The PDK used here is IHP SG13G2 with a modified .lib file: the timing, capacitance and power values were changed, while the .lef, .gds and wire RC files are unchanged. All results below are for the modified .lib, and differ from what the original PDK gives.

<file path="config.mk">
export PLATFORM = ihp-sg13g2
export DESIGN_NAME = prescaler_prog_flat
export DESIGN_NICKNAME = d
export VERILOG_FILES = /design/src/rtl/prescaler_prog_if.sv /design/src/rtl/prescaler_prog.sv /design/src/flat_wrapper.sv
export SDC_FILE = /design/constraint.sdc
export NUM_CORES = 1
export LEC_CHECK = 0
export BUFFER_PORTS_ARGS = -buffer_cell sg13g2_buf_4
export CORE_UTILIZATION = 49
export DETAILED_ROUTE_END_ITERATION = 7
export LIB_FILES = /design/modified/sg13g2_stdcell_typ_1p20V_25C.lib
export PLACE_DENSITY = 0.77
export SYNTH_ARGS = -nofsm -noshare
export SYNTH_HDL_FRONTEND = slang
export SYNTH_SLANG_ARGS = --single-unit
</file>
<file path="constraint.sdc">
create_clock -name clk -period 0.8 [get_ports clk]
set_clock_uncertainty 0.05 [all_clocks]
set_input_delay 0.04 -clock clk [delete_from_list [all_inputs] [get_ports clk]]
set_output_delay 0.04 -clock clk [all_outputs]
set_load 0.005 [all_outputs]
</file>
<file path="src/rtl/prescaler_prog_if.sv">
// prescaler_prog_if: control and status bundle for the multi-channel programmable prescaler.
interface prescaler_prog_if #(parameter int CH = 2, parameter int W = 8);
    logic            ce;
    logic [CH-1:0]   run;
    logic [CH-1:0]   load;
    logic [CH*W-1:0] div_in;
    logic [CH-1:0]   restart;
    logic [CH-1:0]   oneshot;
    logic [CH-1:0]   ceo;
    logic [CH-1:0]   busy;
    logic [CH*W-1:0] cnt_out;
    modport master (output ce, run, load, div_in, restart, oneshot, input ceo, busy, cnt_out);
    modport slave (input ce, run, load, div_in, restart, oneshot, output ceo, busy, cnt_out);
endinterface

</file>
<file path="src/rtl/prescaler_prog.sv">
// prescaler_prog: per-channel down-counters that emit a one-cycle enable every DIV+1 enabled cycles.
module prescaler_prog #(
    parameter int CH = 2,
    parameter int W = 8,
    parameter int DEFAULT_DIV = 9
) (
    input logic clk,
    input logic rst,
    prescaler_prog_if.slave bus
);
    localparam logic [W-1:0] DEF = W'(DEFAULT_DIV);
    logic [CH-1:0][W-1:0] div, cnt, eff;
    logic [CH-1:0] ceo, busy;
    // a divisor loaded on a reload edge is used immediately
    always_comb
        for (int i = 0; i < CH; i++)
            eff[i] = bus.load[i] ? bus.div_in[i*W +: W] : div[i];
    always_ff @(posedge clk)
        for (int i = 0; i < CH; i++)
            if (rst) begin
                div[i] <= DEF;
                cnt[i] <= DEF;
                ceo[i] <= 1'b0;
                busy[i] <= 1'b1;
            end else begin
                if (bus.load[i]) div[i] <= bus.div_in[i*W +: W];
                if (bus.restart[i]) begin
                    cnt[i] <= eff[i];
                    ceo[i] <= 1'b0;
                    busy[i] <= 1'b1;
                end else if (busy[i] && bus.run[i] && bus.ce) begin
                    ceo[i] <= cnt[i] == '0;
                    cnt[i] <= cnt[i] == '0 ? eff[i] : cnt[i] - 1'b1;
                    if (cnt[i] == '0 && bus.oneshot[i]) busy[i] <= 1'b0;
                end else
                    ceo[i] <= 1'b0;
            end
    assign bus.ceo = ceo;
    assign bus.busy = busy;
    assign bus.cnt_out = cnt;
endmodule

</file>
<file path="src/flat_wrapper.sv">
// flat-port wrapper written by rule: the top's interface ports become plain ports
module prescaler_prog_flat 
#(
    parameter int CH = 2,
    parameter int W = 8,
    parameter int DEFAULT_DIV = 9
)
  (clk, rst, bus_ce, bus_run, bus_load, bus_div_in, bus_restart, bus_oneshot, bus_ceo, bus_busy, bus_cnt_out);
  prescaler_prog_if #(.CH(CH), .W(W)) bus_i ();
  input logic clk;
  input logic rst;
  input wire logic [$bits(bus_i.ce)-1:0] bus_ce;
  input wire logic [$bits(bus_i.run)-1:0] bus_run;
  input wire logic [$bits(bus_i.load)-1:0] bus_load;
  input wire logic [$bits(bus_i.div_in)-1:0] bus_div_in;
  input wire logic [$bits(bus_i.restart)-1:0] bus_restart;
  input wire logic [$bits(bus_i.oneshot)-1:0] bus_oneshot;
  output wire logic [$bits(bus_i.ceo)-1:0] bus_ceo;
  output wire logic [$bits(bus_i.busy)-1:0] bus_busy;
  output wire logic [$bits(bus_i.cnt_out)-1:0] bus_cnt_out;
  assign bus_i.ce = bus_ce;
  assign bus_i.run = bus_run;
  assign bus_i.load = bus_load;
  assign bus_i.div_in = bus_div_in;
  assign bus_i.restart = bus_restart;
  assign bus_i.oneshot = bus_oneshot;
  assign bus_ceo = bus_i.ceo;
  assign bus_busy = bus_i.busy;
  assign bus_cnt_out = bus_i.cnt_out;
  prescaler_prog #(.CH(CH), .W(W), .DEFAULT_DIV(DEFAULT_DIV)) u_core (.clk(clk), .rst(rst), .bus(bus_i));
endmodule
</file>
<file path="ihp-sg13g2_excerpts/config.mk">
# From ihp-sg13g2/config.mk (excerpt)
# The design's config.mk overrides what is set with ?=.
export DONT_USE_CELLS += \
sg13g2_lgcp_1 \
sg13g2_sighold \
sg13g2_slgcp_1 \
sg13g2_dfrbp_2
export IO_PLACER_V ?= Metal2
export IO_PLACER_H ?= Metal3
export CORE_MARGIN ?= 17.5
export PLACE_DENSITY ?= 0.65
export MIN_ROUTING_LAYER    ?= Metal2
export MAX_ROUTING_LAYER    ?= Metal5
</file>
<file path="ihp-sg13g2_excerpts/tech.lef">
# From ihp-sg13g2/lef/sg13g2_tech.lef (excerpt)
LAYER Metal1
  TYPE ROUTING ;
  DIRECTION HORIZONTAL ;
  PITCH 0.42 ;
  WIDTH 0.16 ;
END Metal1
LAYER Metal2
  TYPE ROUTING ;
  DIRECTION VERTICAL ;
  PITCH 0.48 ;
  WIDTH 0.20 ;
END Metal2
LAYER Metal3
  TYPE ROUTING ;
  DIRECTION HORIZONTAL ;
  PITCH 0.42 ;
  WIDTH 0.20 ;
END Metal3
LAYER Metal4
  TYPE ROUTING ;
  DIRECTION VERTICAL ;
  PITCH 0.48 ;
  WIDTH 0.20 ;
END Metal4
LAYER Metal5
  TYPE ROUTING ;
  DIRECTION HORIZONTAL ;
  PITCH 0.42 ;
  WIDTH 0.20 ;
END Metal5
# From ihp-sg13g2/lef/sg13g2_stdcell.lef (excerpt)
SITE CoreSite
  CLASS CORE ;
  SIZE 0.48 BY 3.78 ;
END CoreSite
</file>
<file path="ihp-sg13g2_excerpts/setRC.tcl">
# From ihp-sg13g2/setRC.tcl (excerpt)
# Resistance in kohm and capacitance in pF, per um of wire. Final timing uses extracted values instead.
set_layer_rc -layer Metal2 -resistance 2.53519E-03 -capacitance 1.69121E-04
set_layer_rc -layer Metal3 -resistance 1.54329E-03 -capacitance 1.82832E-04
set_layer_rc -layer Metal4 -resistance 6.31424E-04 -capacitance 1.66454E-04
set_layer_rc -layer Metal5 -resistance 6.84051E-04 -capacitance 8.57431E-05
set_wire_rc -signal -resistance 2.07259E-03 -capacitance 1.73072E-04
set_wire_rc -clock -resistance 2.48603E-03 -capacitance 1.44812E-04
</file>
<file path="ihp-sg13g2_excerpts/modified/cells.lib">
/* modified .lib: these are not the original PDK's values */
/* An excerpt, not the whole library; the values are the modified ones that the flow read. Cells:
   for some kinds of gate, the type with the most total area after synthesis of run 1. Some cells of
   the worst setup path after synthesis of run 1 are included. Some of that path's arcs have their
   delay table, with only the index points near the path's slews and loads. Where several tables fit
   an arc's edges, the slowest sets its delay; tables that set no delay on this path are left out.
   The other tables are samples, cut to their first index points. Everything else is left out. */
/* /design/modified/sg13g2_stdcell_typ_1p20V_25C.lib (modified) */
library (sg13g2_stdcell_typ_1p20V_25C) {
  delay_model : table_lookup;
  capacitive_load_unit (1,pf);
  leakage_power_unit : "1pW";
  time_unit : "1ns";
  voltage_unit : "1V";
  input_threshold_pct_fall : 50;
  input_threshold_pct_rise : 50;
  nom_voltage : 1.2;
  output_threshold_pct_fall : 50;
  output_threshold_pct_rise : 50;
  slew_lower_threshold_pct_fall : 20;
  slew_lower_threshold_pct_rise : 20;
  slew_upper_threshold_pct_fall : 80;
  slew_upper_threshold_pct_rise : 80;
  power_lut_template (POWER_7x7ds1) {
    variable_1 : input_transition_time;
    variable_2 : total_output_net_capacitance;
  }
  lu_table_template (TIMING_DELAY_7x7ds1) {
    variable_1 : input_net_transition;
    variable_2 : total_output_net_capacitance;
  }
  power_lut_template (passive_POWER_7x1ds1) {
    variable_1 : input_transition_time;
  }
  cell (sg13g2_a21oi_1) {
    area : 9.072;
    cell_leakage_power : 248.415;
    pin (Y) {
      direction : "output";
      function : "!((A1*A2)+B1)";
      timing () {
        related_pin : "A1";
        timing_sense : negative_unate;
        timing_type : combinational;
        cell_rise (TIMING_DELAY_7x7ds1) {
          index_1 ("0.0186, 0.0966");
          index_2 ("0.001, 0.0234, 0.039");
          values ( \
            "0.0267388, 0.101861, 0.15318", \
            "0.0414092, 0.120362, 0.171923" \
          );
        }
      }
    }
    pin (A1) {
      direction : "input";
      capacitance : 0.00424963;
      rise_capacitance : 0.00421015;
      fall_capacitance : 0.00428911;
    }
    pin (A2) {
      direction : "input";
      capacitance : 0.00429978;
      rise_capacitance : 0.00436511;
      fall_capacitance : 0.00423446;
    }
    pin (B1) {
      direction : "input";
      capacitance : 0.00405839;
      rise_capacitance : 0.00415781;
      fall_capacitance : 0.00395898;
    }
  }
  cell (sg13g2_and2_1) {
    area : 9.072;
    cell_leakage_power : 158.251;
    pin (X) {
      direction : "output";
      function : "(A*B)";
      timing () {
        related_pin : "A";
        timing_sense : positive_unate;
        timing_type : combinational;
        cell_rise (TIMING_DELAY_7x7ds1) {
          index_1 ("0.0186, 0.0966, 0.174");
          index_2 ("0.001, 0.0234, 0.039");
          values ( \
            "0.0510491, 0.104013, 0.137664", \
            "0.0758351, 0.129549, 0.163141", \
            "0.0921005, 0.14645, 0.180217" \
          );
        }
      }
    }
    pin (A) {
      direction : "input";
      capacitance : 0.00312735;
      rise_capacitance : 0.00312958;
      fall_capacitance : 0.00312511;
    }
    pin (B) {
      direction : "input";
      capacitance : 0.00311943;
      rise_capacitance : 0.00318508;
      fall_capacitance : 0.00305377;
    }
  }
  cell (sg13g2_buf_1) {
    area : 7.2576;
    cell_leakage_power : 277.999;
    pin (X) {
      direction : "output";
      function : "A";
      timing () {
        related_pin : "A";
        timing_sense : positive_unate;
        timing_type : combinational;
        cell_fall (TIMING_DELAY_7x7ds1) {
          index_1 ("0.0186, 0.0966, 0.174");
          index_2 ("0.0234, 0.039, 0.0648");
          values ( \
            "0.0733659, 0.0970863, 0.136114", \
            "0.0966525, 0.120418, 0.159477", \
            "0.111156, 0.134995, 0.174158" \
          );
        }
      }
    }
    pin (A) {
      direction : "input";
      capacitance : 0.00296504;
      rise_capacitance : 0.00300348;
      fall_capacitance : 0.00292661;
    }
  }
  cell (sg13g2_dfrbpq_1) {
    area : 48.9888;
    cell_leakage_power : 678.986;
    pin (Q) {
      direction : "output";
      function : "IQ";
      timing () {
        related_pin : "CLK";
        timing_sense : non_unate;
        timing_type : rising_edge;
        cell_fall (TIMING_DELAY_7x7ds1) {
          index_1 ("0.0186, 0.0966");
          index_2 ("0.001, 0.0234, 0.039");
          values ( \
            "0.148114, 0.200753, 0.233982", \
            "0.184218, 0.236979, 0.270339" \
          );
        }
      }
    }
    pin (CLK) {
      direction : "input";
      capacitance : 0.00307434;
      rise_capacitance : 0.00329598;
      fall_capacitance : 0.00281577;
      internal_power () {
        rise_power (passive_POWER_7x1ds1) {
          index_1 ("0.0186, 0.0966");
          values ( \
            "0.0124829, 0.0120464" \
          );
        }
      }
    }
    pin (D) {
      direction : "input";
      capacitance : 0.00157578;
      rise_capacitance : 0.00156458;
      fall_capacitance : 0.00158699;
    }
    pin (RESET_B) {
      direction : "input";
      capacitance : 0.00564619;
      rise_capacitance : 0.00565721;
      fall_capacitance : 0.005637;
    }
    ff (IQ,IQN) {
      clear : "RESET_B'";
      clocked_on : "CLK";
      next_state : "D";
    }
  }
  cell (sg13g2_inv_1) {
    area : 5.4432;
    cell_leakage_power : 110.256;
    pin (Y) {
      direction : "output";
      function : "!(A)";
      timing () {
        related_pin : "A";
        timing_sense : negative_unate;
        timing_type : combinational;
        cell_rise (TIMING_DELAY_7x7ds1) {
          index_1 ("0.0186, 0.0966, 0.174");
          index_2 ("0.001, 0.0234");
          values ( \
            "0.0211816, 0.0874438", \
            "0.0410284, 0.1312", \
            "0.0509431, 0.165861" \
          );
        }
      }
    }
    pin (A) {
      direction : "input";
      capacitance : 0.00321154;
      rise_capacitance : 0.0032695;
      fall_capacitance : 0.0031536;
    }
  }
  cell (sg13g2_mux2_1) {
    area : 18.144;
    cell_leakage_power : 391.679;
    pin (X) {
      direction : "output";
      function : "(!S*A0)+(S*A1)";
      timing () {
        related_pin : "S";
        timing_sense : negative_unate;
        timing_type : combinational;
        when : "(A0 * !A1)";
        cell_fall (TIMING_DELAY_7x7ds1) {
          index_1 ("0.0186, 0.0966, 0.174");
          index_2 ("0.001, 0.0234");
          values ( \
            "0.110886, 0.163747", \
            "0.137594, 0.190398", \
            "0.154613, 0.207322" \
          );
        }
      }
      internal_power () {
        related_pin : "S";
        rise_power (POWER_7x7ds1) {
          index_1 ("0.0186, 0.0966");
          index_2 ("0.001, 0.0234");
          values ( \
            "0.00689835, 0.0071876", \
            "0.00682893, 0.00710351" \
          );
        }
      }
    }
    pin (A0) {
      direction : "input";
      capacitance : 0.00314202;
      rise_capacitance : 0.00319;
      fall_capacitance : 0.00309403;
    }
    pin (A1) {
      direction : "input";
      capacitance : 0.00325961;
      rise_capacitance : 0.0033074;
      fall_capacitance : 0.00321182;
    }
    pin (S) {
      direction : "input";
      capacitance : 0.00570685;
      rise_capacitance : 0.00575915;
      fall_capacitance : 0.00565455;
    }
  }
  cell (sg13g2_nand2_1) {
    area : 7.2576;
    cell_leakage_power : 155.179;
    pin (Y) {
      direction : "output";
      function : "!(A*B)";
      timing () {
        related_pin : "A";
        timing_sense : negative_unate;
        timing_type : combinational;
        cell_rise (TIMING_DELAY_7x7ds1) {
          index_1 ("0.0186, 0.0966");
          index_2 ("0.001, 0.0234");
          values ( \
            "0.0152211, 0.0581964", \
            "0.0292828, 0.0867737" \
          );
        }
      }
    }
    pin (A) {
      direction : "input";
      capacitance : 0.0041846;
      rise_capacitance : 0.00424508;
      fall_capacitance : 0.00412412;
    }
    pin (B) {
      direction : "input";
      capacitance : 0.00431827;
      rise_capacitance : 0.00448924;
      fall_capacitance : 0.00414729;
    }
  }
  cell (sg13g2_nor2_1) {
    area : 7.2576;
    cell_leakage_power : 185.749;
    pin (Y) {
      direction : "output";
      function : "!(A+B)";
      timing () {
        related_pin : "B";
        timing_sense : negative_unate;
        timing_type : combinational;
        cell_rise (TIMING_DELAY_7x7ds1) {
          index_1 ("0.0186, 0.0966");
          index_2 ("0.001, 0.0234");
          values ( \
            "0.0241017, 0.114161", \
            "0.0396564, 0.138168" \
          );
        }
      }
    }
    pin (A) {
      direction : "input";
      capacitance : 0.00398329;
      rise_capacitance : 0.00394596;
      fall_capacitance : 0.00402063;
    }
    pin (B) {
      direction : "input";
      capacitance : 0.00382397;
      rise_capacitance : 0.00392053;
      fall_capacitance : 0.0037274;
    }
  }
  cell (sg13g2_o21ai_1) {
    area : 9.072;
    cell_leakage_power : 217.821;
    pin (Y) {
      direction : "output";
      function : "!((A1+A2)*B1)";
      timing () {
        related_pin : "A2";
        timing_sense : negative_unate;
        timing_type : combinational;
        cell_rise (TIMING_DELAY_7x7ds1) {
          index_1 ("0.0186, 0.0966");
          index_2 ("0.001, 0.0234");
          values ( \
            "0.0380145, 0.140637", \
            "0.0571333, 0.163795" \
          );
        }
      }
      internal_power () {
        related_pin : "B1";
        rise_power (POWER_7x7ds1) {
          index_1 ("0.0186, 0.0966, 0.174");
          index_2 ("0.001, 0.0234, 0.039");
          values ( \
            "0.00158805, 0.00206962, 0.00206247", \
            "0.00144423, 0.0018483, 0.00188484", \
            "0.00158327, 0.00171265, 0.00184052" \
          );
        }
      }
    }
    pin (A1) {
      direction : "input";
      capacitance : 0.00445045;
      rise_capacitance : 0.00457272;
      fall_capacitance : 0.00432817;
    }
    pin (A2) {
      direction : "input";
      capacitance : 0.00440959;
      rise_capacitance : 0.00465635;
      fall_capacitance : 0.00416283;
    }
    pin (B1) {
      direction : "input";
      capacitance : 0.00423671;
      rise_capacitance : 0.0043555;
      fall_capacitance : 0.00411792;
    }
  }
  cell (sg13g2_or4_1) {
    area : 14.5152;
    cell_leakage_power : 152.654;
    pin (X) {
      direction : "output";
      function : "(A+B+C+D)";
      timing () {
        related_pin : "A";
        timing_sense : positive_unate;
        timing_type : combinational;
        cell_fall (TIMING_DELAY_7x7ds1) {
          index_1 ("0.0966, 0.174");
          index_2 ("0.001, 0.0234");
          values ( \
            "0.114755, 0.161706", \
            "0.124955, 0.172244" \
          );
        }
      }
    }
    pin (A) {
      direction : "input";
      capacitance : 0.00284664;
      rise_capacitance : 0.00286112;
      fall_capacitance : 0.00283215;
    }
    pin (B) {
      direction : "input";
      capacitance : 0.00274687;
      rise_capacitance : 0.00278548;
      fall_capacitance : 0.00270827;
    }
    pin (C) {
      direction : "input";
      capacitance : 0.00271083;
      rise_capacitance : 0.00276691;
      fall_capacitance : 0.00265476;
    }
    pin (D) {
      direction : "input";
      capacitance : 0.00262052;
      rise_capacitance : 0.00273523;
      fall_capacitance : 0.00250581;
    }
  }
  cell (sg13g2_tiehi) {
    area : 7.2576;
    cell_leakage_power : 79.5506;
    pin (L_HI) {
      direction : "output";
      function : "1";
    }
  }
}
</file>
# results with the modified .lib
Use of the excerpt's cells after synthesis of run 1
Instances and area: dfrbpq_1 (number 36, area 1763.6 um^2); mux2_1 (number 14, area 254.0 um^2); o21ai_1 (number 21, area 190.5 um^2); a21oi_1 (number 16, area 145.2 um^2); nand2_1 (number 18, area 130.6 um^2); nor2_1 (number 15, area 108.9 um^2); inv_1 (number 11, area 59.9 um^2); or4_1 (number 4, area 58.1 um^2); and2_1 (number 5, area 45.4 um^2); buf_1 (number 6, area 43.5 um^2); tiehi (number 1, area 7.3 um^2); types not in the excerpt (16) (number 76, area 785.6 um^2); total (number 223, area 3592.5 um^2).

Worst setup path after synthesis of run 1, arc by arc
No wires, ideal clock.

Path type: flip-flop to flip-flop. Launch clock arrival: 0.0000 ns.

Arc by arc: dfrbpq_1 (pins CLK to Q, edges rise to fall, input slew 0.0000 ns, load 0.0335 pF, cell delay 0.2136 ns); or4_1 (pins A to X, edges fall to fall, input slew 0.1044 ns, load 0.0029 pF, cell delay 0.1198 ns); buf_1 (pins A to X, edges fall to fall, input slew 0.0226 ns, load 0.0261 pF, cell delay 0.0787 ns); nor2_1 (pins B to Y, edges fall to rise, input slew 0.0598 ns, load 0.0085 pF, cell delay 0.0642 ns); mux2_1 (pins S to X, edges rise to fall, input slew 0.0640 ns, load 0.0042 pF, cell delay 0.1339 ns); o21ai_1 (pins A2 to Y, edges fall to rise, input slew 0.0313 ns, load 0.0016 pF, cell delay 0.0437 ns).

Arrival time: 0.6539 ns. Data required time: 0.6324 ns. Path slack: -0.0215 ns.

# results with the modified .lib
==> results of run 1 <==
-- cell usage in the layout (no fill, tap or decap), drive strengths merged --
master	synthesis	final
buf	10	99
tiehi	1	36
dfrbpq	36	36
o21ai	21	21
nand2	18	18
a21oi	16	16
nor2	16	16
inv	11	15
mux2	14	14
nand3	14	14
nand2b	13	13
nor3	12	12
dlygate4sd3	0	9
nor4	8	8
or2	6	6
a21o	6	6
and2	5	5
or4	4	4
nor2b	3	3
and3	3	3
nand4	2	2
and4	2	2
a22oi	1	1
a221oi	1	1
-- flip-flops by register name, summed over array words and instances, names as in the netlist --
name	count
u_core.bus.busy	2
u_core.bus.ceo	2
u_core.bus.cnt_out	16
u_core.div	16
-- worst max-delay path: stages, from the launching register on --
cell and delay [ps]:
dfrbpq_2 190, or4_1 170, buf_1 60, o21ai_1 70, a21oi_1 60, nor4_2 90
-- power breakdown --
group	switching (mW)	internal, mW
logic	0.323	0.220
registers	0.0363	2.84
clock network	0.481	0.312
total	0.840	3.37
-- stage by stage --
step | cell area [um2] | util | hold WS (ps) | setup TNS [ps] | setup slack, ps
final | 5120 | 0.725 | 17.6 | -5.02 | -5.02
after global routing | 5120 | 0.725 | 3.00 | -109 | -44.7
after floorplan | 3850 | - | 79.6 | 0 | 5.56
after global placement | 4720 | 0.668 | 112 | 0 | 47.6
after CTS | 5030 | 0.712 | 1.98 | 0 | 7.22
after detailed placement | 4720 | 0.668 | 115 | 0 | 24.8
-- metal layers --
| layer | wire [um] | vias up |
|---|---|---|
| Metal5 | 24 | - |
| Metal4 | 408 | 5 |
| Metal3 | 3180 | 77 |
| Metal2 | 4290 | 894 |
| Metal1 | - | 1044 |
-- timing repair --
action / 4_1_cts / 5_1_grt
endpoints found under the hold margin: 7 / 1
gates resized for setup: 1 / 14
cloned: 0 / 0
hold buffers: 8 / 1
pin swaps: 0 / 9
setup endpoints to repair: 1 / 14
setup buffers: 0 / 4
-- cell usage after synthesis (5+ instances only) --
master	instances
and2_1	5
nand3_1	14
nor2_1	15
inv_1	11
nor3_1	10
nor4_1	7
dfrbpq_1	36
o21ai_1	21
nand2b_1	13
buf_1	6
a21o_1	6
nand2_1	18
or2_1	6
a21oi_1	16
mux2_1	14
-- cell type report --
cell class	count	area, um2	share of cell area
Clock buffer	12	152	0.0297
Timing Repair Buffer	96	1150	0.225
Tie cell	36	261	0.0510
Sequential cell	36	1770	0.346
Inverter	11	61.7	0.0120
Multi-Input combinational cell	165	1700	0.332
Clock inverter	4	21.8	0.00425
-- worst max-delay path by stage --
stage / end / slack [ps] / cells after the start
3_5_place_dp: u_core.bus.cnt_out[2]$_SDFFE_PP0P_ / 20 / 4
6_report: u_core.bus.cnt_out[0]$_SDFFE_PP1P_ / -5 / 5
2_1_floorplan: u_core.bus.cnt_out[2]$_SDFFE_PP0P_ / 6 / 5
3_3_place_gp: u_core.bus.cnt_out[1]$_SDFFE_PP0P_ / 50 / 5
4_1_cts: u_core.bus.cnt_out[4]$_SDFFE_PP0P_ / 7 / 6
5_1_grt: u_core.bus.cnt_out[0]$_SDFFE_PP1P_ / -40 / 5
-- logic make-up (layout without fill, tap and decap cells) --
| group | Yosys count | count (layout) | synth area share |
|---|---|---|---|
| AOI/OAI and AO/OA | 45 | 45 | 0.122 |
| buffers and inverters | 21 | 123 | 0.0389 |
| DFF | 36 | 36 | 0.491 |
| muxes | 14 | 14 | 0.0707 |
| other | 1 | 36 | 0.00202 |
| and+or+nand+nor | 106 | 106 | 0.276 |
==> flow_summary.html, run 1 <==
<table>
<tr><th>Metric</th><th>Value</th></tr>
<tr><th colspan="2">Yosys</th></tr>
<tr><td>Post-synthesis instance total</td><td>about 220</td></tr>
<tr><td>Most frequently used flop master after synthesis</td><td>dfrbpq_1</td></tr>
<tr><td>Flops &amp; latches, synth</td><td>36</td></tr>
<tr><td>Sequential area share after synthesis</td><td>0.491</td></tr>
<tr><td>Post-Synthesis Mean Instance Area</td><td>16.1 um2</td></tr>
<tr><td>Synth Cell Area</td><td>~3600 um2</td></tr>
<tr><td>Most area-consuming cells after synthesis</td><td>dfrbpq_1 49%, mux2_1 7.1%, o21ai_1 5.3%</td></tr>
<tr><td>Number of warnings printed during yosys synthesis</td><td>1</td></tr>
<tr><td>Post-synth top area cell</td><td>dfrbpq_1</td></tr>
<tr><td>Distinct cell type count after synthesis</td><td>27</td></tr>
<tr><td>Top cell type's share of synthesized area</td><td>0.491</td></tr>
<tr><th colspan="2">Floorplan</th></tr>
<tr><td>Core Rows</td><td>22</td></tr>
<tr><td>DIE WIDTH</td><td>121 um</td></tr>
<tr><td>Starting Density</td><td>0.508</td></tr>
<tr><td>Number of well taps</td><td>0</td></tr>
<tr><td>Placeable Area</td><td>7070 um2</td></tr>
<tr><td>I/O pin count</td><td>47</td></tr>
<tr><td>Vertical die dimension</td><td>around 120 um</td></tr>
<tr><td>Die area</td><td>14600 um2</td></tr>
<tr><th colspan="2">Clock tree</th></tr>
<tr><td>H-tree Lvls</td><td>3</td></tr>
<tr><td>Root buf cell</td><td>buf_4</td></tr>
<tr><td>Clock tree from TritonCTS</td><td>built</td></tr>
<tr><td>Clock Latency Late Sink</td><td>150 ps</td></tr>
<tr><td>CTS Sinks</td><td>36</td></tr>
<tr><td>Number of clock buffers inserted by TritonCTS</td><td>9</td></tr>
<tr><td>Maximum clock insertion buffer count</td><td>2</td></tr>
<tr><td>Clock-pin transition on the worst setup and hold timing paths</td><td>30 ps</td></tr>
<tr><th colspan="2">Layout</th></tr>
<tr><td>Number of nets in the layout</td><td>382</td></tr>
<tr><td>Fraction of layout cells with a size suffix above 1</td><td>0.222</td></tr>
<tr><td>Inserted Diodes</td><td>0</td></tr>
<tr><td>Signed area change from the synthesized netlist to the final layout</td><td>42.6%</td></tr>
<tr><td>Fillcell total</td><td>around 340</td></tr>
<tr><td>Layout Cells excl Fill</td><td>360</td></tr>
<tr><th colspan="2">Worst setup path</th></tr>
<tr><td>Reg-to-reg endpoint</td><td>u_core.bus.cnt_out[0]$_SDFFE_PP1P_</td></tr>
<tr><td>Setup slack of the worst register-to-register path</td><td>-5 ps</td></tr>
<tr><td>Worst endpoint required time</td><td>780 ps</td></tr>
<tr><td>Critical Setup Path Class</td><td>reg -&gt; reg</td></tr>
<tr><td>Worst-case reg-to-reg path depth</td><td>5</td></tr>
<tr><td>Data arrival, critical path</td><td>790 ps</td></tr>
<tr><td>Kind of launch point of the worst setup path</td><td>flip-flop</td></tr>
<tr><td>RR Startpoint</td><td>u_core.bus.cnt_out[0]$_SDFFE_PP1P_</td></tr>
<tr><td>Element type at the critical path end</td><td>flip-flop</td></tr>
<tr><td>Critical Path Source</td><td>u_core.bus.cnt_out[0]$_SDFFE_PP1P_</td></tr>
<tr><td>CP Max Fanout</td><td>7</td></tr>
<tr><th colspan="2">Run status</th></tr>
<tr><td>Violated checks</td><td>setup timing</td></tr>
<tr><td>Outcome</td><td>finished with violations</td></tr>
<tr><th colspan="2">Timing</th></tr>
<tr><td>Slew at the pin closest to its max-slew limit</td><td>195 ps</td></tr>
<tr><td>RSZ-0062 raised after global routing</td><td>true</td></tr>
<tr><td>Hold Violations, Final</td><td>0</td></tr>
<tr><td>Number of max-fanout violations in the final report</td><td>0</td></tr>
<tr><td>Final Setup Violations</td><td>1</td></tr>
<tr><td>Max Transition Viols Final</td><td>0</td></tr>
<tr><td>Clock period minus final worst setup slack</td><td>805 ps</td></tr>
<tr><td>Headroom to the max-slew limit</td><td>0.922</td></tr>
<tr><td>Setup slack of the critical path after layout</td><td>-5.02 ps</td></tr>
<tr><td>Peak Freq</td><td>1240 MHz</td></tr>
<tr><td>Portion of the clock cycle consumed by the worst path in the final layout</td><td>1.01</td></tr>
<tr><th colspan="2">Global route</th></tr>
<tr><td>Global-route wire length before repair</td><td>roughly 12 mm</td></tr>
<tr><td>Initial antenna violation count</td><td>0</td></tr>
<tr><td>Grt ovf</td><td>0</td></tr>
<tr><td>GRT Total Usage</td><td>0.0798</td></tr>
<tr><td>Metal2 usage</td><td>0.217</td></tr>
<tr><td>Top Usage Layer GRT</td><td>Metal2</td></tr>
<tr><td>Fraction of Metal3 tracks used by global routing</td><td>0.113</td></tr>
<tr><td>GRT Metal4 Usage</td><td>0.00263</td></tr>
<tr><td>Vias in the first global route</td><td>slightly above 2000</td></tr>
<tr><td>Largest net degree at the start of global routing</td><td>9</td></tr>
<tr><th colspan="2">Hold path</th></tr>
<tr><td>Worst hold stages</td><td>3</td></tr>
<tr><td>Path class of the lowest-slack min-delay path</td><td>in -&gt; reg</td></tr>
<tr><td>Hold Path Sink</td><td>u_core.div[11]$_SDFF_PP1_</td></tr>
<tr><td>HP Start</td><td>bus_div_in[11]</td></tr>
<tr><th colspan="2">Routing</th></tr>
<tr><td>Average wire per standard cell</td><td>21.9 um</td></tr>
<tr><td>First-pass iteration count of the detailed router</td><td>4</td></tr>
<tr><td>Drc violations</td><td>0</td></tr>
<tr><td>Post-Route WL</td><td>between 7 and 8 mm</td></tr>
<tr><td>Number of antenna-violating nets in the routed design</td><td>0</td></tr>
<tr><td>1st-iter DRT viols</td><td>184</td></tr>
<tr><td>Post-detailed-route via-to-cell ratio</td><td>about 5.6</td></tr>
<tr><td>Total via count after detailed routing</td><td>2020</td></tr>
<tr><th colspan="2">Flow run</th></tr>
<tr><td>Maximum capacitance violations</td><td>0</td></tr>
<tr><th colspan="2">Placed design</th></tr>
<tr><td>Global placer's final weighted congestion</td><td>0.506</td></tr>
<tr><td>Number of placed cells counting well taps</td><td>between 300 and 400</td></tr>
<tr><td>HPWL after detailed placement</td><td>6.24 mm</td></tr>
<tr><td>Port buffer count</td><td>46</td></tr>
<tr><th colspan="2">Pwr</th></tr>
<tr><td>Largest vdd supply drop</td><td>6.99 mV</td></tr>
<tr><td>Leak pwr</td><td>roughly 260 nW</td></tr>
<tr><td>Power density cells</td><td>822 nW/um2</td></tr>
<tr><td>Design Power</td><td>4.21 mW</td></tr>
</table>
Note: power is estimated with default switching activity, not from simulation.
==> inputs of run 2 (changes only) <==
--- a/config.mk
+++ b/config.mk
@@ -5,8 +5,10 @@
 export SDC_FILE = /design/constraint.sdc
 export NUM_CORES = 1
 export LEC_CHECK = 0
+export ABC_AREA = 1
 export BUFFER_PORTS_ARGS = -buffer_cell sg13g2_buf_4
 export CORE_UTILIZATION = 49
+export CTS_CLUSTER_DIAMETER = 60
 export DETAILED_ROUTE_END_ITERATION = 7
 export LIB_FILES = /design/modified/sg13g2_stdcell_typ_1p20V_25C.lib
 export PLACE_DENSITY = 0.77
# results with the modified .lib
==> run 2 against run 1 <==
  * Total power up 2.3%
  * Synthesized cell count rose by 0.90%
  * Design area rose by 0.28%
  * Worst setup slack worse by 100 ps
  * Critical path depth up 4
  * Via count shrank 8.2%
  * Area after synthesis decreased by 4.8%
  * The flow still finishes with violations (setup timing)
  * Core utilization grew 5.4 points
  * Wire length is 7.0% lower
  * Global-route usage shrank 0.49 points
==> flow_summary.html, run 2 <==
<table>
<tr><th>Metric</th><th>Value</th></tr>
<tr><th colspan="2">Run status</th></tr>
<tr><td>Outcome</td><td>finished with violations</td></tr>
<tr><td>Violated checks</td><td>setup timing</td></tr>
<tr><th colspan="2">Floorplan</th></tr>
<tr><td>Vertical die dimension</td><td>between 100 and 150 um</td></tr>
<tr><td>DIE WIDTH</td><td>119 um</td></tr>
<tr><td>Starting Density</td><td>0.519</td></tr>
<tr><td>Die area</td><td>approximately 14000 um2</td></tr>
<tr><td>Placeable Area</td><td>6590 um2</td></tr>
<tr><td>I/O pin count</td><td>47</td></tr>
<tr><td>Number of well taps</td><td>0</td></tr>
<tr><td>Core Rows</td><td>21</td></tr>
<tr><th colspan="2">Yosys</th></tr>
<tr><td>Fraction of synthesized area in multiplexers</td><td>0.0106</td></tr>
<tr><td>Largest family of logic cells by synthesized area</td><td>simple AND/OR/NAND/NOR gates</td></tr>
<tr><td>Top cell type's share of synthesized area</td><td>0.516</td></tr>
<tr><td>Most instantiated library cell after synthesis</td><td>nand2_1</td></tr>
<tr><td>Post-synthesis instance total</td><td>225</td></tr>
<tr><td>Most instantiated cells after synthesis</td><td>39 x nand2_1, 36 x dfrbpq_1, 35 x a21oi_1</td></tr>
<tr><td>Synth Cell Area</td><td>3420 um2</td></tr>
<tr><td>Simple-gate share of the synthesized area</td><td>0.247</td></tr>
<tr><td>Number of warnings printed during yosys synthesis</td><td>1</td></tr>
<tr><td>Most frequently used flop master after synthesis</td><td>dfrbpq_1</td></tr>
<tr><td>Distinct cell type count after synthesis</td><td>26</td></tr>
<tr><td>Most area-consuming cells after synthesis</td><td>dfrbpq_1 52%, a21oi_1 9.3%, nand2_1 8.3%</td></tr>
<tr><td>Xor and xnor fraction of the mapped netlist area</td><td>0.0340</td></tr>
<tr><td>Compound-Gate Fraction of Synth Area</td><td>0.141</td></tr>
<tr><td>Post-synth top area cell</td><td>dfrbpq_1</td></tr>
<tr><td>Post-Synthesis Mean Instance Area</td><td>roughly 15 um2</td></tr>
<tr><td>Flops &amp; latches, synth</td><td>36</td></tr>
<tr><td>Sequential area share after synthesis</td><td>0.516</td></tr>
<tr><th colspan="2">Timing</th></tr>
<tr><td>WHS</td><td>6.99 ps</td></tr>
<tr><td>Peak Freq</td><td>about 1100 MHz</td></tr>
<tr><td>Headroom to the max-slew limit</td><td>0.933</td></tr>
<tr><td>Portion of the clock cycle consumed by the worst path in the final layout</td><td>1.13</td></tr>
<tr><td>Number of max-fanout violations in the final report</td><td>0</td></tr>
<tr><td>Max Transition Viols Final</td><td>0</td></tr>
<tr><td>Final TNS setup</td><td>-1640 ps</td></tr>
<tr><td>RSZ-0062 raised after global routing</td><td>true</td></tr>
<tr><td>Slew at the pin closest to its max-slew limit</td><td>169 ps</td></tr>
<tr><td>Final Setup Violations</td><td>20</td></tr>
<tr><td>Hold Violations, Final</td><td>0</td></tr>
<tr><td>Clock period minus final worst setup slack</td><td>907 ps</td></tr>
<tr><td>Setup slack of the critical path after layout</td><td>-107 ps</td></tr>
<tr><th colspan="2">Worst setup path</th></tr>
<tr><td>Data arrival, critical path</td><td>900 ps</td></tr>
<tr><td>Worst endpoint required time</td><td>just under 800 ps</td></tr>
<tr><td>Kind of launch point of the worst setup path</td><td>flip-flop</td></tr>
<tr><td>CP Max Fanout</td><td>7</td></tr>
<tr><td>Element type at the critical path end</td><td>flip-flop</td></tr>
<tr><td>Critical Path Source</td><td>u_core.bus.cnt_out[8]$_SDFFE_PP1P_</td></tr>
<tr><td>Critical Setup Path Class</td><td>reg -&gt; reg</td></tr>
<tr><td>RR Startpoint</td><td>u_core.bus.cnt_out[8]$_SDFFE_PP1P_</td></tr>
<tr><th colspan="2">Routing</th></tr>
<tr><td>Total via count after detailed routing</td><td>1854</td></tr>
<tr><td>Average wire per standard cell</td><td>19.4 um</td></tr>
<tr><td>Post-detailed-route via-to-cell ratio</td><td>4.89</td></tr>
<tr><td>Drc violations</td><td>0</td></tr>
<tr><td>First-pass iteration count of the detailed router</td><td>4</td></tr>
<tr><td>1st-iter DRT viols</td><td>roughly 110</td></tr>
<tr><td>Post-Route WL</td><td>7.35 mm</td></tr>
<tr><td>Number of antenna-violating nets in the routed design</td><td>0</td></tr>
<tr><th colspan="2">Global route</th></tr>
<tr><td>Grt ovf</td><td>0</td></tr>
<tr><td>Initial antenna violation count</td><td>0</td></tr>
<tr><td>Global-route wire length before repair</td><td>11.6 mm</td></tr>
<tr><td>GRT Total Usage</td><td>0.0749</td></tr>
<tr><td>Vias in the first global route</td><td>1893</td></tr>
<tr><td>Largest net degree at the start of global routing</td><td>9</td></tr>
<tr><th colspan="2">Pwr</th></tr>
<tr><td>Design Power</td><td>4.31 mW</td></tr>
<tr><td>Leak pwr</td><td>224 nW</td></tr>
<tr><td>Largest vdd supply drop</td><td>12.4 mV</td></tr>
<tr><td>Power density cells</td><td>~840 nW/um2</td></tr>
<tr><th colspan="2">Clock tree</th></tr>
<tr><td>Number of clock buffers inserted by TritonCTS</td><td>9</td></tr>
<tr><td>Maximum clock insertion buffer count</td><td>2</td></tr>
<tr><td>Clock-pin transition on the worst setup and hold timing paths</td><td>roughly 30 ps</td></tr>
<tr><td>CTS Sinks</td><td>36</td></tr>
<tr><td>Clock Latency Late Sink</td><td>between 150 and 200 ps</td></tr>
<tr><td>Root buf cell</td><td>buf_4</td></tr>
<tr><td>Clock tree from TritonCTS</td><td>built</td></tr>
<tr><td>H-tree Lvls</td><td>3</td></tr>
<tr><th colspan="2">Layout</th></tr>
<tr><td>Fillcell total</td><td>293</td></tr>
<tr><td>Signed area change from the synthesized netlist to the final layout</td><td>50.3%</td></tr>
<tr><td>Area of the multi-input gates</td><td>1560 um2</td></tr>
<tr><td>Most common cell after layout, fill and taps aside</td><td>buf_4</td></tr>
<tr><td>Number of nets in the layout</td><td>404</td></tr>
<tr><td>Final instance area</td><td>5140 um2</td></tr>
<tr><td>Inserted Diodes</td><td>0</td></tr>
<tr><td>Fraction of layout cells with a size suffix above 1</td><td>0.253</td></tr>
<tr><td>Leading cell types in the layout, fill and taps excluded</td><td>57 x buf_4, 48 x buf_1, 36 x tiehi</td></tr>
<tr><td>Sequential Area</td><td>~1800 um2</td></tr>
<tr><th colspan="2">Placed design</th></tr>
<tr><td>HPWL after detailed placement</td><td>5.41 mm</td></tr>
<tr><td>Placed inst area</td><td>roughly 4600 um2</td></tr>
<tr><td>Global placer's final weighted congestion</td><td>between 0.5 and 0.6</td></tr>
<tr><td>Port buffer count</td><td>46</td></tr>
<tr><td>Setup WS pre-CTS</td><td>-83.5 ps</td></tr>
<tr><th colspan="2">Hold path</th></tr>
<tr><td>HP Start</td><td>bus_load[1]</td></tr>
<tr><td>Path class of the lowest-slack min-delay path</td><td>in -&gt; reg</td></tr>
<tr><th colspan="2">Flow run</th></tr>
<tr><td>Maximum capacitance violations</td><td>0</td></tr>
</table>
## run 2: cell count changes in the layout (fill, tap and decap cells not counted), sizes merged, moves of 7 or more
cell / previous run / this run
nand2: 18 / 41
o21ai: 21 / 14
mux2: 14 / 2
a21oi: 16 / 36
inv: 15 / 22
buf: 99 / 111
nor3: 12 / 3
nor2b: 3 / 18
## run 2: worst max-delay path, stage by stage (launching register included)
cell and delay (ps):
dfrbpq_2 180, nor2_2 50, nand3_1 80, nor2b_2 50, nand3_1 90, a21oi_2 100, buf_8 80, nand2_2 30
o21ai_1 40, a21oi_1 40
## run 2: layer usage
layer   vias up  GRT usage  routed length, um
Metal5        -          0                  0
Metal4        0          0                247
Metal3       45      0.117               3150
Metal2      775      0.192               3950
Metal1     1034          -                  -
## run 2: area by class of cell
class,instances,area share
clock buffers,9,0.0254
clock inverters,4,0.00424
inverters,18,0.0201
multi-input cells,163,0.303
flip-flops and latches,36,0.345
tie cells,36,0.0508
repair buffers,113,0.252
## run 2: cell families (layout without fill, tap and decap cells)
kind of cell,after synthesis,in the layout
AOI/OAI and AO/OA,52,52
other,1,36
DFF,36,36
muxes,2,2
xor gates and xnor gates,8,8
and+or+nand+nor,101,101
buffers and inverters,25,144
## run 2: stage by stage
| step | std cells | util |
|---|---|---|
| after floorplan | 260 | - |
| after global placement | 339 | 0.702 |
| after detailed placement | 339 | 0.702 |
| after CTS | 376 | 0.769 |
| after global routing | 379 | 0.780 |
| final | 379 | 0.780 |
## run 2: where the power goes
group          internal (mW)  switching (mW)
registers               2.86          0.0411
logic                  0.256           0.397
clock network          0.284           0.468
total                   3.40           0.906
## run 2: final timing paths
kind / endpoint / slack, ps / cells past startpoint
setup reg to reg: u_core.bus.cnt_out[10]$_SDFFE_PP0P_ / -110 / 9
setup / recovery: u_core.bus.cnt_out[10]$_SDFFE_PP0P_ / -110 / 9
hold reg to reg: u_core.bus.cnt_out[15]$_SDFFE_PP0P_ / 230 / 2
hold / removal: u_core.div[8]$_SDFF_PP1_ / 7 / 3
## run 2: repair_timing
action | in CTS | in global routing
endpoints found under the setup margin | 20 | 20
pin swaps | 5 | 9
endpoints found under the hold margin | 13 | 0
setup buffers | 13 | 5
hold buffers | 11 | 0
gates resized for setup | 5 | 12
==> inputs of run 3 (changes only) <==
--- a/config.mk
+++ b/config.mk
@@ -11,6 +11,7 @@
 export CTS_CLUSTER_DIAMETER = 60
 export DETAILED_ROUTE_END_ITERATION = 7
 export LIB_FILES = /design/modified/sg13g2_stdcell_typ_1p20V_25C.lib
+export MAX_ROUTING_LAYER = Metal4
 export PLACE_DENSITY = 0.77
 export SYNTH_ARGS = -nofsm -noshare
 export SYNTH_HDL_FRONTEND = slang
# results with the modified .lib
==> run 3 against run 2 <==
  * The run still ends with setup timing unresolved
  * Total power about the same
  * Global-route usage up 3.0 points
  * Sequential power about the same
  * Critical path depth unchanged
  * First-iteration DRC count down 0.93%
  * Worst setup slack better by 3.3 ps
  * Flip-flop and latch count unchanged
  * Fmax up 0.36%
  * Design area unchanged
  * Clock-buffer cell count unchanged
  * Highest routed layer unchanged
==> flow_summary.html, run 3 (synthesized netlist as in run 2, its figures left out) <==
<table>
<tr><th>Metric</th><th>Value</th></tr>
<tr><th colspan="2">Run status</th></tr>
<tr><td>Outcome</td><td>finished with violations</td></tr>
<tr><td>Violated checks</td><td>setup timing</td></tr>
<tr><th colspan="2">Placed design</th></tr>
<tr><td>Global placer's final weighted congestion</td><td>0.663</td></tr>
<tr><td>HPWL after detailed placement</td><td>~5.4 mm</td></tr>
<tr><td>Setup WS pre-CTS</td><td>-83.5 ps</td></tr>
<tr><td>Port buffer count</td><td>46</td></tr>
<tr><td>Number of placed cells counting well taps</td><td>339</td></tr>
<tr><th colspan="2">Pwr</th></tr>
<tr><td>Power density cells</td><td>approximately 840 nW/um2</td></tr>
<tr><td>Leak pwr</td><td>224 nW</td></tr>
<tr><td>Design Power</td><td>4.31 mW</td></tr>
<tr><td>Largest vdd supply drop</td><td>12.4 mV</td></tr>
<tr><th colspan="2">Worst setup path</th></tr>
<tr><td>Crit path buffers/inverters</td><td>1</td></tr>
<tr><td>Element type at the critical path end</td><td>flip-flop</td></tr>
<tr><td>Kind of launch point of the worst setup path</td><td>flip-flop</td></tr>
<tr><td>Critical Setup Path Class</td><td>reg -&gt; reg</td></tr>
<tr><td>Highest-delay cell along the critical path</td><td>dfrbpq_2</td></tr>
<tr><td>Worst path max stage delay</td><td>around 180 ps</td></tr>
<tr><td>Worst endpoint required time</td><td>slightly below 800 ps</td></tr>
<tr><td>Cell seen most often among critical-path stages</td><td>nand3_1</td></tr>
<tr><td>Crit-path leading delay family</td><td>simple AND/OR/NAND/NOR gates</td></tr>
<tr><td>CP Max Fanout</td><td>7</td></tr>
<tr><td>Data arrival, critical path</td><td>900 ps</td></tr>
<tr><td>Chain of cells forming the critical path</td><td>nor2_2 &gt; nand3_1 &gt; nor2b_2 &gt; nand3_1 &gt; a21oi_2 &gt; buf_8 &gt; nand2_2 &gt; o21ai_1 &gt; a21oi_1</td></tr>
<tr><th colspan="2">Layout</th></tr>
<tr><td>Core utilization of the finished layout</td><td>0.780</td></tr>
<tr><td>Fillcell total</td><td>293</td></tr>
<tr><td>Leading cell types in the layout, fill and taps excluded</td><td>57 x buf_4, 48 x buf_1, 36 x tiehi</td></tr>
<tr><td>Fraction of layout cells with a size suffix above 1</td><td>0.253</td></tr>
<tr><td>Number of nets in the layout</td><td>404</td></tr>
<tr><td>Inserted Diodes</td><td>0</td></tr>
<tr><td>Signed area change from the synthesized netlist to the final layout</td><td>50.3%</td></tr>
<tr><td>Layout Cells excl Fill</td><td>379</td></tr>
<tr><td>Most common cell after layout, fill and taps aside</td><td>buf_4</td></tr>
<tr><th colspan="2">Clock tree</th></tr>
<tr><td>CTS Sinks</td><td>36</td></tr>
<tr><td>H-tree Lvls</td><td>3</td></tr>
<tr><td>Root buf cell</td><td>buf_4</td></tr>
<tr><td>Clock-pin transition on the worst setup and hold timing paths</td><td>30 ps</td></tr>
<tr><td>Maximum clock insertion buffer count</td><td>2</td></tr>
<tr><td>Clock tree from TritonCTS</td><td>built</td></tr>
<tr><td>Clock Latency Late Sink</td><td>roughly 160 ps</td></tr>
<tr><td>Number of clock buffers inserted by TritonCTS</td><td>9</td></tr>
<tr><th colspan="2">Routing</th></tr>
<tr><td>Total via count after detailed routing</td><td>1827</td></tr>
<tr><td>Detailed-routing wirelength on Metal2</td><td>4.06 mm</td></tr>
<tr><td>Wire length on Metal4</td><td>128 um</td></tr>
<tr><td>First-pass iteration count of the detailed router</td><td>4</td></tr>
<tr><td>Average wire per standard cell</td><td>19.4 um</td></tr>
<tr><td>1st-iter DRT viols</td><td>around 110</td></tr>
<tr><td>Sum of Metal3 wire segment lengths after detailed routing</td><td>around 3.2 mm</td></tr>
<tr><td>Number of antenna-violating nets in the routed design</td><td>0</td></tr>
<tr><td>Post-detailed-route via-to-cell ratio</td><td>roughly 4.8</td></tr>
<tr><td>Post-Route WL</td><td>7.34 mm</td></tr>
<tr><td>Drc violations</td><td>0</td></tr>
<tr><th colspan="2">Floorplan</th></tr>
<tr><td>Vertical die dimension</td><td>~120 um</td></tr>
<tr><td>Core Rows</td><td>21</td></tr>
<tr><td>Number of well taps</td><td>0</td></tr>
<tr><td>DIE WIDTH</td><td>119 um</td></tr>
<tr><td>Starting Density</td><td>0.519</td></tr>
<tr><td>I/O pin count</td><td>between 40 and 50</td></tr>
<tr><td>Placeable Area</td><td>~6600 um2</td></tr>
<tr><td>Die area</td><td>14000 um2</td></tr>
<tr><th colspan="2">Timing</th></tr>
<tr><td>Slew at the pin closest to its max-slew limit</td><td>roughly 160 ps</td></tr>
<tr><td>Final Setup Violations</td><td>20</td></tr>
<tr><td>Hold Violations, Final</td><td>0</td></tr>
<tr><td>RSZ-0062 raised after global routing</td><td>true</td></tr>
<tr><td>Max Transition Viols Final</td><td>0</td></tr>
<tr><td>WHS</td><td>7.86 ps</td></tr>
<tr><td>Headroom to the max-slew limit</td><td>0.934</td></tr>
<tr><td>Number of max-fanout violations in the final report</td><td>0</td></tr>
<tr><td>Peak Freq</td><td>1110 MHz</td></tr>
<tr><td>Clock period minus final worst setup slack</td><td>904 ps</td></tr>
<tr><td>Portion of the clock cycle consumed by the worst path in the final layout</td><td>1.13</td></tr>
<tr><td>Setup slack of the critical path after layout</td><td>-104 ps</td></tr>
<tr><th colspan="2">Global route</th></tr>
<tr><td>Vias in the first global route</td><td>1900</td></tr>
<tr><td>GRT Total Usage</td><td>0.105</td></tr>
<tr><td>Grt ovf</td><td>0</td></tr>
<tr><td>Initial antenna violation count</td><td>0</td></tr>
<tr><td>Global-route wire length before repair</td><td>11.7 mm</td></tr>
<tr><td>Largest net degree at the start of global routing</td><td>9</td></tr>
<tr><th colspan="2">Hold path</th></tr>
<tr><td>Path class of the lowest-slack min-delay path</td><td>in -&gt; reg</td></tr>
<tr><th colspan="2">Flow run</th></tr>
<tr><td>Maximum capacitance violations</td><td>0</td></tr>
</table>
[run 3: cell counts in the layout (fill, tap and decap cells not counted)]
Identical to the previous run, type by type.
[run 3: layout make-up]
cell class | instances | area (um2) | area share
clock buffers | 9 | 131 | 0.0254
flip-flops and latches | 36 | 1770 | 0.345
repair buffers | 113 | 1290 | 0.252
tie cells | 36 | 261 | 0.0508
multi-input cells | 163 | 1560 | 0.303
clock inverters | 4 | 21.8 | 0.00424
inverters | 18 | 103 | 0.0201
[run 3: through the flow]
stage	instance area, um2	TNS (ps)
finish	5140	-1600
global route	5140	-2880
CTS	5070	-1190
detailed placement	4620	-972
global placement	4620	-466
floorplan	3710	-1690
[run 3: path summary, 6_finish.rpt]
kind         cells after the start                                   to                                start  slack, ps
min reg2reg                      2  u_core.bus.cnt_out[15]$_SDFFE_PP0P_  u_core.bus.cnt_out[15]$_SDFFE_PP0P_        230
min                              3             u_core.div[8]$_SDFF_PP1_                          bus_load[1]          8
max                              9  u_core.bus.cnt_out[10]$_SDFFE_PP0P_   u_core.bus.cnt_out[8]$_SDFFE_PP1P_       -100
max reg2reg                      9  u_core.bus.cnt_out[10]$_SDFFE_PP0P_   u_core.bus.cnt_out[8]$_SDFFE_PP1P_       -100
[run 3: worst register-to-register path: cells and delay by family (launching register included)]
kind | cells | stage delay [ps]
AO/OA/AOI/OAI | 3 | 180
flip-flops | 1 | 180
buffers and inverters | 1 | 80
AND/OR/NAND/NOR | 5 | 300
[run 3: layer usage]
layer   vias to the layer above  GRT usage  part of all wire
Metal3                       27      0.117              0.43
Metal5                        -          -                 0
Metal4                        0          0             0.017
Metal2                      768      0.193              0.55
Metal1                     1032          -                 -
[run 3: power by group]
group,switching (mW),internal [mW]
registers,0.0410,2.86
logic,0.396,0.256
clock network,0.466,0.284
total,0.903,3.40
[run 3: repair_timing]
item | in CTS | in global routing
pin swaps | 5 | 9
setup buffers | 13 | 5
gates resized for setup | 5 | 12
hold endpoints to repair | 13 | 0
hold buffers | 11 | 0
gates cloned | 0 | 0
endpoints found under the setup margin | 20 | 20
